===== config.mk =====
export PLATFORM = ihp-sg13g2
export DESIGN_NAME = fdma_rw_arbiter
export DESIGN_NICKNAME = d
export VERILOG_FILES = /design/src/rtl/fdma_pkg.sv /design/src/rtl/fdma_arb_stats.sv /design/src/rtl/fdma_rw_arbiter.sv
export SDC_FILE = /design/constraint.sdc
export NUM_CORES = 1
export LEC_CHECK = 0
export BUFFER_PORTS_ARGS = -buffer_cell sg13g2_buf_2
export CORE_UTILIZATION = 40
export CTS_CLUSTER_DIAMETER = 200
export DETAILED_ROUTE_END_ITERATION = 10
export PLACE_DENSITY = 0.78
export SYNTH_ARGS = -nofsm -noshare
export SYNTH_HDL_FRONTEND = slang
export SYNTH_HIERARCHICAL = 1
export SYNTH_SLANG_ARGS = --single-unit

===== constraint.sdc =====
create_clock -name ui_clk -period 2.79 [get_ports ui_clk]
set_input_delay 0.1395 -clock ui_clk [delete_from_list [all_inputs] [get_ports ui_clk]]
set_output_delay 0.1395 -clock ui_clk [all_outputs]
set_load 0.01 [all_outputs]

===== src/rtl/fdma_pkg.sv =====
// Shared types and constants for the FDMA read/write arbiter.
// Optional statistics are built when FDMA_ARB_STATS_EN is defined.
package fdma_pkg;

    localparam int FDMA_SIZE_W = 16;
    localparam int STREAK_W    = 8;
    localparam int WAIT_W      = 16;

    typedef enum logic [1:0] {
        IDLE,
        REQ,
        BUSY,
        DONE
    } arb_state_t;

    typedef enum logic {
        GNT_W,
        GNT_R
    } grant_t;

    function automatic logic [STREAK_W-1:0] streak_inc(
        input logic [STREAK_W-1:0] v
    );
        return (&v) ? v : v + 1'b1;
    endfunction

endpackage


===== src/rtl/fdma_arb_stats.sv =====
// Grant counters and worst-case write wait for the FDMA arbiter.
// Instantiated only when FDMA_ARB_STATS_EN is defined.
module fdma_arb_stats
    import fdma_pkg::*;
(
    input  logic              i_clk,
    input  logic              i_rst_n,
    input  logic              i_wr_gnt,
    input  logic              i_rd_gnt,
    input  logic              i_wr_pend,
    output logic [31:0]       o_wr_grants,
    output logic [31:0]       o_rd_grants,
    output logic [WAIT_W-1:0] o_wr_max_wait
);

    logic [31:0]       r_wr_grants;
    logic [31:0]       r_rd_grants;
    logic [WAIT_W-1:0] r_wait;
    logic [WAIT_W-1:0] r_max;

    always_ff @(posedge i_clk or negedge i_rst_n) begin
        if (!i_rst_n) begin
            r_wr_grants <= '0;
            r_rd_grants <= '0;
            r_wait      <= '0;
            r_max       <= '0;
        end else begin
            if (i_wr_gnt)
                r_wr_grants <= r_wr_grants + 32'd1;
            if (i_rd_gnt)
                r_rd_grants <= r_rd_grants + 32'd1;
            // Wait counts cycles a write request has been held without a grant
            if (i_wr_gnt) begin
                r_wait <= '0;
                if (r_wait > r_max)
                    r_max <= r_wait;
            end else if (i_wr_pend) begin
                if (!(&r_wait))
                    r_wait <= r_wait + 1'b1;
            end else begin
                r_wait <= '0;
            end
        end
    end

    assign o_wr_grants   = r_wr_grants;
    assign o_rd_grants   = r_rd_grants;
    assign o_wr_max_wait = r_max;

endmodule


===== src/rtl/fdma_rw_arbiter.sv =====
// Burst-level arbiter sharing one FDMA engine between a write and a read master.
// Define FDMA_ARB_STATS_EN to add grant/wait statistics outputs.
module fdma_rw_arbiter
    import fdma_pkg::*;
#(
    parameter int AXI_DATA_WIDTH = 32,
    parameter int AXI_ADDR_WIDTH = 23,
    parameter int MAX_RD_STREAK  = 4
) (
    input  logic                      ui_clk,
    input  logic                      ui_rstn,
    input  logic [AXI_ADDR_WIDTH-1:0] s_waddr,
    input  logic                      s_wareq,
    input  logic [FDMA_SIZE_W-1:0]    s_wsize,
    output logic                      s_wbusy,
    input  logic [AXI_DATA_WIDTH-1:0] s_wdata,
    output logic                      s_wvalid,
    input  logic [AXI_ADDR_WIDTH-1:0] s_raddr,
    input  logic                      s_rareq,
    input  logic [FDMA_SIZE_W-1:0]    s_rsize,
    output logic                      s_rbusy,
    output logic [AXI_DATA_WIDTH-1:0] s_rdata,
    output logic                      s_rvalid,
    output logic [AXI_ADDR_WIDTH-1:0] fdma_addr,
    output logic                      fdma_areq,
    output logic                      fdma_rnw,
    output logic [FDMA_SIZE_W-1:0]    fdma_size,
    input  logic                      fdma_busy,
    output logic [AXI_DATA_WIDTH-1:0] fdma_wdata,
    input  logic                      fdma_wvalid,
    input  logic [AXI_DATA_WIDTH-1:0] fdma_rdata,
    input  logic                      fdma_rvalid
`ifdef FDMA_ARB_STATS_EN
    ,
    output logic [31:0]               stat_wr_grants,
    output logic [31:0]               stat_rd_grants,
    output logic [WAIT_W-1:0]         stat_wr_max_wait
`endif
);

    arb_state_t                r_state;
    grant_t                    r_grant;
    logic                      r_areq;
    logic                      r_rnw;
    logic                      r_wbusy;
    logic                      r_rbusy;
    logic [AXI_ADDR_WIDTH-1:0] r_addr;
    logic [FDMA_SIZE_W-1:0]    r_size;
    logic [STREAK_W-1:0]       r_streak;

    logic w_idle;
    logic w_rd_win;
    logic w_rd_gnt;
    logic w_wr_gnt;
    logic w_wsel;
    logic w_rsel;

    // Reads may only starve a pending write for MAX_RD_STREAK grants
    assign w_idle   = (r_state == IDLE);
    assign w_rd_win = s_rareq &&
                      ((r_streak < STREAK_W'(MAX_RD_STREAK)) || !s_wareq);
    assign w_rd_gnt = w_idle && w_rd_win;
    assign w_wr_gnt = w_idle && s_wareq && !w_rd_win;

    always_ff @(posedge ui_clk or negedge ui_rstn) begin
        if (!ui_rstn) begin
            r_state  <= IDLE;
            r_grant  <= GNT_W;
            r_areq   <= 1'b0;
            r_rnw    <= 1'b0;
            r_wbusy  <= 1'b0;
            r_rbusy  <= 1'b0;
            r_addr   <= '0;
            r_size   <= '0;
            r_streak <= '0;
        end else begin
            unique case (r_state)
                IDLE: begin
                    if (w_rd_gnt || w_wr_gnt) begin
                        r_state <= REQ;
                        r_areq  <= 1'b1;
                        r_rnw   <= w_rd_gnt;
                        r_grant <= w_rd_gnt ? GNT_R : GNT_W;
                        r_addr  <= w_rd_gnt ? s_raddr : s_waddr;
                        r_size  <= w_rd_gnt ? s_rsize : s_wsize;
                        r_rbusy <= w_rd_gnt;
                        r_wbusy <= w_wr_gnt;
                        if (w_wr_gnt)
                            r_streak <= '0;
                        else if (s_wareq)
                            r_streak <= streak_inc(r_streak);
                    end
                end
                REQ: begin
                    if (fdma_busy) begin
                        r_areq  <= 1'b0;
                        r_state <= BUSY;
                    end
                end
                BUSY: begin
                    if (!fdma_busy) begin
                        r_state <= DONE;
                        r_wbusy <= 1'b0;
                        r_rbusy <= 1'b0;
                    end
                end
                DONE: r_state <= IDLE;
                default: r_state <= IDLE;
            endcase
        end
    end

    // Beats are only routed while the engine owns the granted burst
    assign w_wsel = (r_state == BUSY) && (r_grant == GNT_W);
    assign w_rsel = (r_state == BUSY) && (r_grant == GNT_R);

    assign fdma_areq  = r_areq && !fdma_busy;
    assign fdma_addr  = r_addr;
    assign fdma_size  = r_size;
    assign fdma_rnw   = r_rnw;
    assign s_wbusy    = r_wbusy;
    assign s_rbusy    = r_rbusy;
    assign fdma_wdata = w_wsel ? s_wdata : '0;
    assign s_wvalid   = w_wsel && fdma_wvalid;
    assign s_rdata    = w_rsel ? fdma_rdata : '0;
    assign s_rvalid   = w_rsel && fdma_rvalid;

`ifdef FDMA_ARB_STATS_EN
    fdma_arb_stats u_stats (
        .i_clk         (ui_clk),
        .i_rst_n       (ui_rstn),
        .i_wr_gnt      (w_wr_gnt),
        .i_rd_gnt      (w_rd_gnt),
        .i_wr_pend     (s_wareq),
        .o_wr_grants   (stat_wr_grants),
        .o_rd_grants   (stat_rd_grants),
        .o_wr_max_wait (stat_wr_max_wait)
    );
`endif

endmodule

==> impl_metrics.yaml, run 1 <==
sta:
  finalSetupTns_ns: 0
  worstMarginPinSlew_ns: 0.382
  fin_crit_sh: 0.557
  rsz0062_at_grt: "no"
  drv_fanout: 0
  slew_violations: 0
  setup_viol: 0
  fin_crit_ns: 1.55
  relSlewSlack: 0.847
  fmax_mhz: 643
  fin_skew_ns: 0.00419
  hold_violations: 0
floorplan:
  rows: 30
  dieWidth_um: 152
  die-area_mm2: 0.0231
  tapCellCount: 0
  core-area_mm2: 0.0132
  start_util: 0.414
  die_height_um: 152
  pin_count: 258
clocking:
  cts_tree: "done"
  cts_buffers: 9
  clock_tree.buffer_depth: 2
  postCtsHoldBufs: 0
  cts-resized-gates: 0
  htreeDepth: 3
  insertion_delay_ns: 0.23
  cts_root_buf: "buf_4"
  clkSinkCount: 53
  path_clk_slew_ns: 0.05
  cts_setup_buffers: 0
hold_path:
  holdCritPathClass: "input pin to register"
  hold_start: "fdma_busy"
logic_synthesis:
  yosysSeqAreaShare: 0.474
  yosys_warnings: 3
  synth_nets: 515
  yosys.area_share.simple: 0.351
  synth_area_per_cell_um2: 15.0
  synth_comb_area_leader: "simple AND/OR/NAND/NOR gates"
  synth_seq_cells: 53
  syn_inst: 366
  synth_compound_area_frac: 0.0908
  synth_xor_area_frac: 0.00530
  ys_types: 24
  muxShareOfSynthArea: 0
  syn_area_mm2: 0.00547
global_routing:
  groute.usage.overall: 0.102
  grt_pass1_wl_mm: 26.4
  grt_max_degree: 9
  grt_antenna_before_repair: 0
  grt_pass1_vias: 3553
  gr-total-overflow: 0
final_layout:
  register_area_mm2: 0.00260
  fin_nets: 797
  area_growth_pct: 44.1
  layout_common_cells: "buf_2, nand3_1, and2_1"
  final_util: 0.597
  n_antenna_cell: 0
  n_fill_cell: 757
  drive_above_1_share: 0.413
  multi_input_area_mm2: 0.00245
  layout_commonest_cell: "buf_2"
route:
  dr.first_iter.drc_count: 220
  metal4_length_um: 666
  wl_per_cell_um: 28.1
  drt-metal2-wl_mm: 10.7
  wl_mm: 18.3
  ant_nets: 0
  vias: 3609
  dr_wl_metal3_mm: 6.90
  drc: 0
  via_per_inst: 5.56
  firstDrtPassIters: 4
critical_path:
  critical_path_required_ns: 2.90
  crit_buf_inv: 4
  critPathMaxFanout: 8
  critical_path_arrival_ns: 1.66
  start_kind: "register"
  startpoint: "r_streak[4]$_DFFE_PN0P_"
  path_delay_family: "simple AND/OR/NAND/NOR gates"
  crit_slowest_cell: "or4_1"
  cp_common_cell: "buf_1"
  timing.rr.start: "r_streak[4]$_DFFE_PN0P_"
  cp-end-kind: "register"
  max_stage_delay_ns: 0.23
  crit_chain: "or4_1 > or3_1 > buf_1 > buf_1 > buf_1 > buf_1 > nand3_1 > nand3_1"
  crit_type: "register to register"
placement:
  hpwl_mm: 15.9
  gp_congestion: 0.572
  port_buffers: 257
power_and_ir_drop:
  p_leak_nw: 381
  power_mw: 3.10
  p_per_area_mw_per_mm2: 392
  ir_drop_v: 0.00609
status:
  status: "completed"
run:
  drv_cap: 0
[where the power goes]
part           internal, mW  switching, mW
clock                 0.122          0.162
sequential             1.50          0.124
combinational         0.531          0.654
[per-stage QoR]
step | cell area, µm² | hold slack, ns | setup WS (ns) | std cells
after global routing | 7890 | 0.0739 | 1.07 | 649
after global placement | 7740 | 0.274 | 1.31 | 637
after CTS | 7890 | 0.0662 | 1.23 | 649
after floorplan | 5470 | 0.220 | 1.66 | 366
final | 7890 | 0.0806 | 1.24 | 649
after detailed placement | 7740 | 0.276 | 1.26 | 637
[layout make-up]
cell class                      count  share of cell area
Timing Repair Buffer              303               0.338
Sequential cell                    53               0.329
Multi-Input combinational cell    275               0.310
Clock buffer                        9              0.0166
Inverter                            6             0.00414
Clock inverter                      3             0.00207
[path summary, 6_finish.rpt]
path | end | slack (ns) | cells past startpoint
min in group asynchronous | fdma_size[15]$_DFFE_PN0P_ | 0.15 | 1
min reg2reg | r_areq$_DFFE_PN0P_ | 0.29 | 2
max | fdma_size[14]$_DFFE_PN0P_ | 1.24 | 8
max in group asynchronous | r_streak[0]$_DFFE_PN0P_ | 1.88 | 4
max reg2reg | fdma_size[14]$_DFFE_PN0P_ | 1.24 | 8
min | r_state[0]$_DFFE_PN0P_ | 0.08 | 2
[synth_stat cells]
master    number  area (µm²)
buf_4          2        29.0
nor3_1         3        27.2
or3_1          1        12.7
nor2b_1        2        18.1
nor2_1        12        87.1
and2_1        69         626
nand2b_1       1        9.07
a21oi_1        8        72.6
nor4_2         1        21.8
nand4_1        1        10.9
o21ai_1       44         399
buf_1         20         145
buf_8          9         212
a21o_1         2        25.4
nor3_2         1        16.3
dfrbpq_1      53        2600
nand2_1       42         305
buf_2          1        9.07
nand3b_1       1        12.7
or4_1          1        14.5
xnor2_1        2        29.0
inv_1          6        32.7
nand3_1       81         735
or2_1          3        27.2
[flip-flops by register name, summed over array words and instances, names as in the netlist]
| signal | cells |
|---|---|
| s_rbusy | 1 |
| r_streak | 8 |
| fdma_addr | 23 |
| fdma_size | 16 |
| r_areq | 1 |
| r_state | 2 |
| r_grant | 1 |
| s_wbusy | 1 |
[logic make-up (layout without fill, tap and decap cells)]
family | Yosys count | in the layout
flip-flops | 53 | 53
AND/OR/NAND/NOR | 219 | 219
buffers and inverters | 38 | 321
XOR/XNOR | 2 | 2
AO/OA/AOI/OAI | 54 | 54
[layer usage]
| layer | share of wire | GRT usage | vias up |
|---|---|---|---|
| Metal5 | 0 | 0 | - |
| Metal4 | 0.036 | 0 | 0 |
| Metal3 | 0.38 | 0.140 | 99 |
| Metal2 | 0.59 | 0.287 | 1680 |
| Metal1 | - | - | 1830 |
Note: power is estimated with default switching activity, not from simulation.
==> run 2: changes to the inputs <==
- clock period: 2.79 -> 1.5 ns (I/O delays scaled with it)
==> run 2 against run 1 <==
Via count is 2.6% higher; cell area rose by 1.7%; worst hold slack got worse by 0.057 ns; critical path type is now register to output pin; critical endpoint is now fdma_wdata[30].
==> impl_metrics.yaml, run 2 (synthesis results as in run 1) <==
floorplan:
  die-area_mm2: 0.0231
  tapCellCount: 0
  die_height_um: 152
  start_util: 0.414
  core-area_mm2: 0.0132
  pin_count: 258
  dieWidth_um: 152
  rows: 30
critical_path:
  path_delay_family: "buffers and inverters"
  start_kind: "register"
  crit_type: "register to output pin"
  cp-end-kind: "output pin"
  crit_slowest_cell: "dfrbpq_1"
  critical_path_arrival_ns: 1.27
  max_stage_delay_ns: 0.24
  critical_path_required_ns: 1.42
  critPathMaxFanout: 8
  startpoint: "r_state[1]$_DFFE_PN0P_"
  crit_chain: "inv_1 > nor3_2 > buf_8 > buf_1 > and2_1 > buf_2"
  crit_buf_inv: 4
  timing.rr.start: "r_streak[4]$_DFFE_PN0P_"
hold_path:
  hold_start: "fdma_busy"
  holdCritPathClass: "input pin to register"
power_and_ir_drop:
  ir_drop_v: 0.0185
  p_per_area_mw_per_mm2: 731
  pwr-share-comb: 0.396
  power.internal_mw: 4.08
  p_clk_frac: 0.089
  pwr-share-seq: 0.516
  swShare: 0.305
  switchingPower_mw: 1.79
  p_leak_nw: 379
final_layout:
  largest_reg_flops: 23
  area_growth_pct: 46.6
  drive_above_1_share: 0.427
  layout_common_cells: "buf_2, nand3_1, and2_1"
  n_antenna_cell: 0
  layout_commonest_cell: "buf_2"
  final_util: 0.607
  fin_nets: 806
sta:
  hold_violations: 0
  rsz0062_at_grt: "no"
  setup_viol: 0
  drv_fanout: 0
  fin_crit_sh: 0.900
  slew_violations: 0
  fin_skew_ns: 0.00525
  fin_crit_ns: 1.35
  fmax_mhz: 741
  relSlewSlack: 0.861
  worstMarginPinSlew_ns: 0.348
  finalSetupTns_ns: 0
status:
  status: "completed"
route:
  wl_mm: 18.6
  drc: 0
  ant_nets: 0
  dr.first_iter.drc_count: 259
  dr_wl_metal3_mm: 6.81
  drt-metal2-wl_mm: 11.2
  metal4_length_um: 573
  firstDrtPassIters: 4
  vias: 3702
  wl_per_cell_um: 28.2
  via_per_inst: 5.63
clocking:
  postCtsHoldBufs: 0
  clkSinkCount: 53
  cts_root_buf: "buf_4"
  path_clk_slew_ns: 0.05
  clock_tree.buffer_depth: 2
  cts_tree: "done"
  htreeDepth: 3
  insertion_delay_ns: 0.23
  cts_buffers: 9
global_routing:
  grt_pass1_wl_mm: 27.3
  groute.usage.overall: 0.104
  grt_antenna_before_repair: 0
  grt_max_degree: 9
  gr-total-overflow: 0
  grt_pass1_vias: 3719
run:
  drv_cap: 0
placement:
  hpwl_mm: 16.3
  port_buffers: 257
  gp_congestion: 0.582
-- run 2: cell types whose count changed in the layout (fill, tap and decap cells not counted) --
cell | before | now
buf_1 | 46 | 43
buf_2 | 257 | 265
nor3_2 | 1 | 2
buf_8 | 0 | 2
buf_4 | 9 | 11
nor3_1 | 3 | 2
-- run 2: path summary, 6_finish.rpt --
path | to | slack, ns | depth (start not counted)
setup / recovery | fdma_wdata[30] | 0.15 | 6
hold / removal | r_state[0]$_DFFE_PN0P_ | 0.02 | 2
setup reg to reg | fdma_addr[4]$_DFFE_PN0P_ | 0.19 | 5
hold reg to reg | r_areq$_DFFE_PN0P_ | 0.30 | 2
max in group asynchronous | fdma_addr[16]$_DFFE_PN0P_ | 0.89 | 3
min in group asynchronous | fdma_addr[2]$_DFFE_PN0P_ | 0.06 | 1
-- run 2: power by group through the flow --
stage / clock, mW / combinational, mW / sequential [mW]
after global routing: 0.582 / 2.55 / 3.08
after CTS: 0.526 / 2.33 / 3.02
after detailed placement: 0 / 2.32 / 3.05
after global placement: 0 / 2.26 / 3.04
after floorplan: 0 / 1.19 / 3.11
final: 0.521 / 2.32 / 3.03
-- run 2: layer usage --
metal   global-route usage  share of wire  vias to the layer above
Metal5                   0              0                        -
Metal3               0.138           0.37                       93
Metal4             0.00118          0.031                        0
Metal1                   -              -                     1857
Metal2               0.299           0.60                     1752
-- run 2: cell type report --
type / count / area, µm²
clock buffers: 9 / 131
clock inverters: 3 / 16.3
fillers: 733 / 5200
inverters: 6 / 32.7
multi-input cells: 275 / 2460
flip-flops and latches: 53 / 2600
repair buffers: 312 / 2790
-- run 2: through the flow --
stage | total power [mW] | setup WS [ns] | std cells | instance area [µm²] | hold WS [ns]
after floorplan | 4.30 | 0.372 | 366 | 5470 | 0.156
after global routing | 6.21 | 0.0312 | 658 | 8030 | 0.00721
final | 5.87 | 0.151 | 658 | 8030 | 0.0234
after CTS | 5.88 | 0.00840 | 658 | 8020 | 0.00905
after detailed placement | 5.37 | 0.231 | 646 | 7870 | 0.257
after global placement | 5.30 | 0.282 | 646 | 7870 | 0.256
-- run 2: repair_timing --
action	in CTS	in global routing
hold endpoints to repair	0	0
setup endpoints to repair	0	17
setup buffers	0	0
gates resized for setup	0	1
==> run 3: changes to the inputs <==
- CORE_UTILIZATION: 40 -> 38
- clock period: 1.5 -> 1.19 ns (I/O delays scaled with it)
==> run 3 against run 2 <==
Non-clock buffer count rose by 32; routed wire length rose by 7.1%; first-iteration DRC count fell by 8.5%; combinational power rose by 46%; register-to-register slack got worse by 0.15 ns; sequential share of layout area fell by 2.2 points; global-route usage barely moved; cell count rose by 4.9%; utilization rose by 0.97 points; clock skew barely moved; clock power rose by 29%; via count rose by 2.7%.
==> impl_metrics.yaml, run 3 (synthesis results as in run 1) <==
status:
  status: "completed"
hold_path:
  holdCritPathClass: "input pin to register"
  hold_path_depth: 3
  hold_start: "s_raddr[19]"
  min_to: "fdma_addr[19]$_DFFE_PN0P_"
sta:
  fin_crit_ns: 1.15
  rsz0062_at_grt: "yes"
  setup_viol: 0
  slew_violations: 0
  finalSetupTns_ns: 0
  relSlewSlack: 0.920
  drv_fanout: 0
  fin_skew_ns: 0.00528
  worstMarginPinSlew_ns: 0.201
  fin_crit_sh: 0.970
  hold_violations: 0
  fmax_mhz: 867
clocking:
  htreeDepth: 3
  insertion_delay_ns: 0.23
  clock_tree.buffer_depth: 2
  clkSinkCount: 53
  cts_root_buf: "buf_4"
  path_clk_slew_ns: 0.05
  cts_buffers: 9
  cts_tree: "done"
final_layout:
  area_growth_pct: 57.7
  n_antenna_cell: 0
  fin_nets: 838
  register_area_mm2: 0.00260
  multi_input_area_mm2: 0.00248
  largest_reg_flops: 23
  n_fill_cell: 744
  layout_common_cells: "buf_2, nand3_1, and2_1"
  drive_above_1_share: 0.454
  final_util: 0.616
  layout_commonest_cell: "buf_2"
  final_area_mm2: 0.00863
global_routing:
  grt_pass1_vias: 3780
  grt_max_degree: 9
  grt_pass1_wl_mm: 27.9
  groute.usage.overall: 0.105
  gr-total-overflow: 0
  grt_antenna_before_repair: 0
floorplan:
  dieWidth_um: 155
  pin_count: 258
  rows: 31
  die-area_mm2: 0.0240
  core-area_mm2: 0.0140
  tapCellCount: 0
  start_util: 0.391
  die_height_um: 155
placement:
  gp_congestion: 0.521
  hpwl_mm: 17.0
  place_area_mm2: 0.00805
  port_buffers: 257
power_and_ir_drop:
  power_mw: 7.89
  p_leak_nw: 408
  p_per_area_mw_per_mm2: 914
  ir_drop_v: 0.0144
critical_path:
  timing.rr.start: "r_state[1]$_DFFE_PN0P_"
  critical_path_required_ns: 1.13
  cp-end-kind: "output pin"
  critical_path_arrival_ns: 1.09
  crit_type: "register to output pin"
  r2r_cells: 8
  r2r_end: "fdma_size[4]$_DFFE_PN0P_"
  critPathMaxFanout: 8
  ff2ff_setup_slack_ns: 0.04
  start_kind: "register"
route:
  metal4_length_um: 643
  drc: 0
  firstDrtPassIters: 4
  dr.first_iter.drc_count: 237
  vias: 3803
  wl_mm: 19.9
  drt-metal2-wl_mm: 11.8
  dr_wl_metal3_mm: 7.47
  via_per_inst: 5.51
  ant_nets: 0
  wl_per_cell_um: 28.8
run:
  drv_cap: 0
[run 3: area by class of cell]
cell class,instances,share of cell area
Clock buffer,9,0.0151
Clock inverter,3,0.00189
Inverter,6,0.00399
Multi-Input combinational cell,275,0.287
Sequential cell,53,0.301
Timing Repair Buffer,344,0.391
[run 3: critical path: stages, from the launching register on]
cell      delay (ns)
dfrbpq_2        0.20
buf_8           0.08
nor2_2          0.07
and2_2          0.18
buf_1           0.11
and2_1          0.12
buf_2           0.10
[run 3: layer usage]
metal | GRT usage | vias up | part of all wire
Metal5 | 0 | - | 0
Metal4 | 0.00114 | 0 | 0.032
Metal3 | 0.148 | 107 | 0.38
Metal2 | 0.287 | 1778 | 0.59
Metal1 | - | 1918 | -
[run 3: worst max path at each step]
stage / from / end / slack, ns / depth (start not counted)
floorplan: r_state[0]$_DFFE_PN0P_ / fdma_addr[10]$_DFFE_PN0P_ / 0.06 / 7
global placement: r_state[1]$_DFFE_PN0P_ / fdma_size[10]$_DFFE_PN0P_ / 0.1 / 7
detailed placement: r_streak[3]$_DFFE_PN0P_ / fdma_addr[7]$_DFFE_PN0P_ / -0.29 / 8
CTS: r_state[0]$_DFFE_PN0P_ / fdma_wdata[9] / 0.003 / 7
global route: r_state[0]$_DFFE_PN0P_ / s_rdata[19] / -0.04 / 6
finish: r_state[0]$_DFFE_PN0P_ / s_rdata[11] / 0.04 / 6
[run 3: repair_timing]
| action | 4_1_cts | 5_1_grt |
|---|---|---|
| setup endpoints to repair | 65 | 94 |
| pin swaps | 1 | 17 |
| hold endpoints to repair | 1 | 5 |
| resized for setup | 13 | 31 |
| hold buffers | 1 | 5 |
| gates cloned | 0 | 0 |
| setup buffers | 7 | 10 |
[run 3: stage by stage]
stage / cells / hold WS (ns) / worst slack, ns
floorplan: 366 / 0.140 / 0.0623
global placement: 656 / 0.238 / 0.0965
detailed placement: 658 / 0.235 / -0.286
CTS: 677 / 0.00694 / 0.00317
global route: 690 / 0.000317 / -0.0443
finish: 690 / 0.0191 / 0.0362
[run 3: power breakdown]
| group | switching (mW) | internal, mW |
|---|---|---|
| sequential | 0.298 | 3.53 |
| clock | 0.385 | 0.287 |
| combinational | 1.71 | 1.68 |
| total | 2.39 | 5.50 |
